[config.mk]
export PLATFORM = ihp-sg13g2
export DESIGN_NAME = mux_4x1_rr_arbiter
export DESIGN_NICKNAME = d
export VERILOG_FILES = /design/src/rtl/mux_4x1_rr_arbiter_pkg.sv /design/src/rtl/Mux_4x1.sv /design/src/rtl/mux_4x1_rr_arbiter.sv
export SDC_FILE = /design/constraint.sdc
export NUM_CORES = 1
export LEC_CHECK = 0
export BUFFER_PORTS_ARGS = -buffer_cell sg13g2_buf_2
export CAP_MARGIN = 15
export CORE_AREA = 20 20 83 86
export DETAILED_ROUTE_END_ITERATION = 6
export DIE_AREA = 0 0 103 106
export PLACE_DENSITY_LB_ADDON = 0.05
export SYNTH_ARGS = -nofsm -noshare
export SYNTH_HDL_FRONTEND = slang
export SYNTH_SLANG_ARGS = --single-unit
[constraint.sdc]
create_clock -name clk -period 2.64 [get_ports clk]
set_clock_uncertainty 0.05 [all_clocks]
set_input_delay 0.396 -clock clk [delete_from_list [all_inputs] [get_ports clk]]
set_output_delay 0.396 -clock clk [all_outputs]
set_load 0.02 [all_outputs]
[src/rtl/mux_4x1_rr_arbiter_pkg.sv]
// Shared definitions for the 4:1 round-robin mux arbiter: state encoding,
// requester count, select width and the rotating-priority pick function.
package mux_4x1_rr_arbiter_pkg;

    localparam int NREQ = 4;
    localparam int SELW = 2;

    typedef enum logic {
        ST_IDLE  = 1'b0,
        ST_GRANT = 1'b1
    } state_t;

    typedef struct packed {
        logic            valid;
        logic [SELW-1:0] idx;
    } pick_t;

    // First set request at or after ptr, wrapping 3->0; bits in excl are skipped.
    // Walks from the farthest offset back so the nearest candidate is kept last.
    function automatic pick_t rr_pick(input logic [NREQ-1:0] r,
                                      input logic [SELW-1:0] ptr,
                                      input logic [NREQ-1:0] excl);
        pick_t           res;
        logic [SELW-1:0] idx;
        res = '0;
        for (int i = NREQ - 1; i >= 0; i--) begin
            idx = ptr + SELW'(i);
            if (r[idx] && !excl[idx]) begin
                res.valid = 1'b1;
                res.idx   = idx;
            end
        end
        return res;
    endfunction

endpackage

[src/rtl/Mux_4x1.sv]
// Existing single-bit 4:1 datapath mux; the arbiter is its only select source.
module Mux_4x1 (
    input  logic [3:0] I,
    input  logic [1:0] S,
    output logic       Y
);

    assign Y = I[S];

endmodule

[src/rtl/mux_4x1_rr_arbiter.sv]
// Round-robin arbiter sharing one 4:1 mux among four requesters.
// Define MUX_ARB_QUANTUM_EN to enable tenure-limited preemption after QUANTUM cycles.
module mux_4x1_rr_arbiter
    import mux_4x1_rr_arbiter_pkg::*;
#(
    parameter int unsigned QUANTUM = 4
) (
    input  logic            clk,
    input  logic            rst_n,
    input  logic [NREQ-1:0] req,
    input  logic [NREQ-1:0] din,
    output logic [NREQ-1:0] gnt,
    output logic [SELW-1:0] sel,
    output logic            busy,
    output logic            dout
);

    if (QUANTUM == 0 || QUANTUM > 16) begin : g_quantum_range
        $error("QUANTUM must be within 1..16");
    end

    state_t          state_reg, state_next;
    logic [NREQ-1:0] gnt_reg,   gnt_next;
    logic [SELW-1:0] sel_reg,   sel_next;
    logic [SELW-1:0] ptr_reg,   ptr_next;
    pick_t           pick_any;
    logic            take;
    logic [SELW-1:0] take_idx;
    logic            mux_y;

`ifdef MUX_ARB_QUANTUM_EN
    localparam int CNTW = 4;
    localparam logic [CNTW-1:0] CNT_LAST = CNTW'(QUANTUM - 1);

    logic [CNTW-1:0] cnt_reg, cnt_next;
    pick_t           pick_other;
`endif

    always_ff @(posedge clk or negedge rst_n) begin
        if (!rst_n) begin
            state_reg <= ST_IDLE;
            gnt_reg   <= '0;
            sel_reg   <= '0;
            ptr_reg   <= '0;
`ifdef MUX_ARB_QUANTUM_EN
            cnt_reg   <= '0;
`endif
        end else begin
            state_reg <= state_next;
            gnt_reg   <= gnt_next;
            sel_reg   <= sel_next;
            ptr_reg   <= ptr_next;
`ifdef MUX_ARB_QUANTUM_EN
            cnt_reg   <= cnt_next;
`endif
        end
    end

    always_comb begin
        state_next = state_reg;
        gnt_next   = gnt_reg;
        sel_next   = sel_reg;
        ptr_next   = ptr_reg;
        take       = 1'b0;
        take_idx   = '0;
        pick_any   = rr_pick(req, ptr_reg, '0);
`ifdef MUX_ARB_QUANTUM_EN
        cnt_next   = cnt_reg;
        // gnt_reg is the one-hot owner, so it doubles as the exclusion mask.
        pick_other = rr_pick(req, ptr_reg, gnt_reg);
`endif

        case (state_reg)
            ST_IDLE: begin
                if (pick_any.valid) begin
                    take     = 1'b1;
                    take_idx = pick_any.idx;
                end
            end
            ST_GRANT: begin
                if (!req[sel_reg]) begin
                    // Release wins over quantum expiry and hands over without a bubble.
                    if (pick_any.valid) begin
                        take     = 1'b1;
                        take_idx = pick_any.idx;
                    end else begin
                        state_next = ST_IDLE;
                        gnt_next   = '0;
                        sel_next   = '0;
`ifdef MUX_ARB_QUANTUM_EN
                        cnt_next   = '0;
`endif
                    end
                end else begin
`ifdef MUX_ARB_QUANTUM_EN
                    if (cnt_reg == CNT_LAST) begin
                        if (pick_other.valid) begin
                            take     = 1'b1;
                            take_idx = pick_other.idx;
                        end else begin
                            cnt_next = '0;
                        end
                    end else begin
                        cnt_next = cnt_reg + CNTW'(1);
                    end
`endif
                end
            end
            default: begin
                state_next = ST_IDLE;
            end
        endcase

        if (take) begin
            state_next = ST_GRANT;
            gnt_next   = NREQ'(1) << take_idx;
            sel_next   = take_idx;
            ptr_next   = take_idx + SELW'(1);
`ifdef MUX_ARB_QUANTUM_EN
            cnt_next   = '0;
`endif
        end
    end

    Mux_4x1 u_mux (
        .I (din),
        .S (sel_reg),
        .Y (mux_y)
    );

    assign gnt  = gnt_reg;
    assign sel  = sel_reg;
    assign busy = (state_reg == ST_GRANT);
    assign dout = mux_y & busy;

endmodule
==> flow_summary.yaml <==
run_status:
  status: "finished, final reports clean"
cells_and_area:
  instances_no_fill: 77
  layout.nets: 88
  multi_input_area_sq_um: 486
  n_antenna_cell: 0
  drive_gt1_share_pct: 29.9
  areaGrowthSynthToFinish_pct: 18.0
  regArea_sq_um: 441
  largest_reg_flops: 4
  finish.utilization_pct: 30.6
  fillCellCount: 264
global_route:
  grt_pass1_vias: 489
  grt_pass1_wl_um: 3200
  grt.busiest_layer: "Metal2"
  grt_use_metal2_pct: 6.80
  antenna_found_initial: 0
  overflow: 0
  gr-usage-metal3_pct: 4.61
  grt_usage_pct: 2.77
  use_metal4_pct: 0
  grt_max_degree: 9
synthesis:
  yosys.area.top_type: "dfrbpq_1"
  ys_seq_area_share_pct: 45.1
  synthMuxAreaShare_pct: 13.4
  syn_area_sq_um: 978
  synth_area_leaders: "dfrbpq_1 (45%), mux4_1 (7.8%), mux2_1 (5.6%)"
  yosysTopAreaCellShare_pct: 45.1
  synth-compound-area-share_pct: 17.1
  yosys.area_share.xor_xnor_pct: 1.48
  synth_comb_area_leader: "simple AND/OR/NAND/NOR gates"
  synth_area_per_cell_sq_um: 17.2
  yosysWarnings: 1
  netlist_instances: 57
  synth-seq-cells: 9
  synth_cell_type_count: 20
  synth-simple-area-share_pct: 17.8
  synth_nets: 67
sta:
  worstMarginPinSlew_ns: 0.443
  rsz0062_at_grt: "false"
  setup_tns_ns: 0
  drv_fanout: 0
  hold_viol: 0
  fin_crit_sh_pct: 53.9
  min_period_ns: 1.42
  setup_viol: 0
  max_freq_mhz: 703
  slew_violations: 0
  relSlewSlack_pct: 82.3
min_path:
  holdPathStages: 1
  hp-class: "flop to flop"
setup_path:
  reg2reg_depth: 6
  path_max_fanout: 7
  cp-end-kind: "flop"
  cp-startpoint: "req[3]"
  worstPathCellList: "buf_2 > nor2b_1 > a21o_1 > a221oi_1 > nor2b_2 > a21oi_1 > o21ai_1"
  path_delay_family: "compound AO/OA/AOI/OAI gates"
  endpoint: "gnt[3]$_DFFE_PN0P_"
  start_kind: "input port"
  cp.required_ns: 2.62
  cp.buffers_inverters: 1
  crit_type: "input port to flop"
  critPathMaxStageDelay_ns: 0.39
  rr_startpoint: "ptr_reg[1]$_DFFE_PN0P_"
  reg2reg_to: "gnt[3]$_DFFE_PN0P_"
  worst_path_max_delay_cell: "a221oi_1"
  cp.arrival_ns: 1.40
  regToRegSetupSlack_ns: 1.27
  cp_num_cells: 7
drt:
  dr.pass1.iters: 3
  drt-total-wl_um: 2010
  vias: 440
  vias_per_cell: 5.71
  drtAntennaViolNets: 0
  drt_iter0_drc: 43
  drc_errors: 0
  avgRoutedWirePerCell_um: 26.1
power_and_ir_drop:
  switching_share_pct: 30.6
  p_comb_share_pct: 41.6
  max-vdd-ir-drop_uv: 2580
  p_clk_share_pct: 8.9
  p_int_w: 0.000413
  p_switching_w: 0.000182
  p_per_area_nw_per_um2: 516
  p_seq_share_pct: 49.4
  p_leak_nw: 167
clocking:
  htreeDepth: 1
  holdBufCountCts: 0
  clock-sinks: 9
  clockBufferDepth: 2
  clk_pin_slew_ns: 0.05
  cts-root-buf: "buf_2"
  cts_resized: 0
  cts_made_buffers: 3
  insertion_delay_ns: 0.15
  cts_tree: "built"
  cts_setup_buffers: 0
floorplanning:
  taps: 0
  die_h_um: 106
  rows: 16
  ios: 18
  start_util_pct: 25.9
  die-area_sq_um: 10900
  placeableCoreArea_sq_um: 3770
  die_w_um: 103
placed_design:
  portBuffers: 17
  dp_hpwl_um: 1620
  place_congestion: 0.479
  placedCellCount: 73
run:
  maxCapViolations: 0
power by group through the flow:
stage	clock network, W	logic [W]	registers, W
3_5_place_dp	0	0.000254	0.000299
5_1_grt	0.0000623	0.000276	0.000300
4_1_cts	0.0000567	0.000255	0.000295
2_1_floorplan	0	0.000173	0.000310
3_3_place_gp	0	0.000256	0.000298
6_report	0.0000533	0.000248	0.000294
layout make-up:
type | count | share of cell area (%)
clock inverter | 1 | 0.472
inverter | 6 | 2.83
sequential | 9 | 38.2
timing repair buffer | 18 | 14.0
multi-input combinational | 40 | 42.1
clock buffer | 3 | 2.36
synth_stat cells:
| master | instances |
|---|---|
| nor2b_1 | 2 |
| nand3b_1 | 1 |
| nor2_2 | 1 |
| nand3_1 | 1 |
| xor2_1 | 1 |
| nand2b_1 | 3 |
| nor2b_2 | 1 |
| a221oi_1 | 1 |
| o21ai_1 | 5 |
| dfrbpq_1 | 9 |
| and2_1 | 2 |
| buf_2 | 2 |
| a22oi_1 | 5 |
| a21o_1 | 2 |
| inv_1 | 6 |
| a21oi_1 | 3 |
| mux2_1 | 3 |
| mux4_1 | 2 |
| nor4_2 | 1 |
| nor2_1 | 6 |
worst register-to-register path: stages, from the launching register on:
cell and delay (ns):
dfrbpq_1 0.26, nor2_1 0.07, a21o_1 0.11, a221oi_1 0.39
nor2b_2 0.22, a21oi_1 0.05, o21ai_1 0.09
metal layers:
layer / vias up / wire [um]
Metal1: 249 / -
Metal3: 0 / 918
Metal2: 191 / 1090
Metal4: 0 / 0
Metal5: - / 0
per-stage QoR:
step / cell area [sq um] / worst slack, ns / hold WS (ns) / total power, W
6_report: 1150 / 1.22 / 0.279 / 0.000596
5_1_grt: 1150 / 1.11 / 0.301 / 0.000638
4_1_cts: 1150 / 1.19 / 0.288 / 0.000607
2_1_floorplan: 978 / 1.43 / 0.266 / 0.000482
3_3_place_gp: 1120 / 1.08 / 0.272 / 0.000555
3_5_place_dp: 1120 / 1.02 / 0.268 / 0.000553
worst min-delay path by stage:
stage / from / to / slack [ns]
2_1_floorplan: ptr_reg[0]$_DFFE_PN0P_ / ptr_reg[0]$_DFFE_PN0P_ / 0.27
3_3_place_gp: gnt[1]$_DFFE_PN0P_ / gnt[1]$_DFFE_PN0P_ / 0.27
3_5_place_dp: gnt[1]$_DFFE_PN0P_ / gnt[1]$_DFFE_PN0P_ / 0.27
4_1_cts: gnt[1]$_DFFE_PN0P_ / gnt[1]$_DFFE_PN0P_ / 0.29
5_1_grt: gnt[1]$_DFFE_PN0P_ / gnt[1]$_DFFE_PN0P_ / 0.30
6_report: gnt[1]$_DFFE_PN0P_ / gnt[1]$_DFFE_PN0P_ / 0.28
logic make-up (layout without fill, tap and decap cells):
kind of cell              after synthesis  after routing
AOI/OAI and AO/OA                      16             16
xor gates and xnor gates                1              1
muxes                                   5              5
buffers and inverters                   8             28
and+or+nand+nor                        18             18
DFF                                     9              9
layout by cell type, fill, tap and decap left out, types with 2 or more instances in the layout:
cell type	Yosys	routed
a21o_1	2	2
buf_2	2	20
inv_1	6	7
o21ai_1	5	5
a21oi_1	3	3
mux4_1	2	2
nor2b_1	2	2
dfrbpq_1	9	9
mux2_1	3	3
nor2_1	6	6
a22oi_1	5	5
and2_1	2	2
nand2b_1	3	3
No activity file was read; power rests on OpenSTA's default activity.
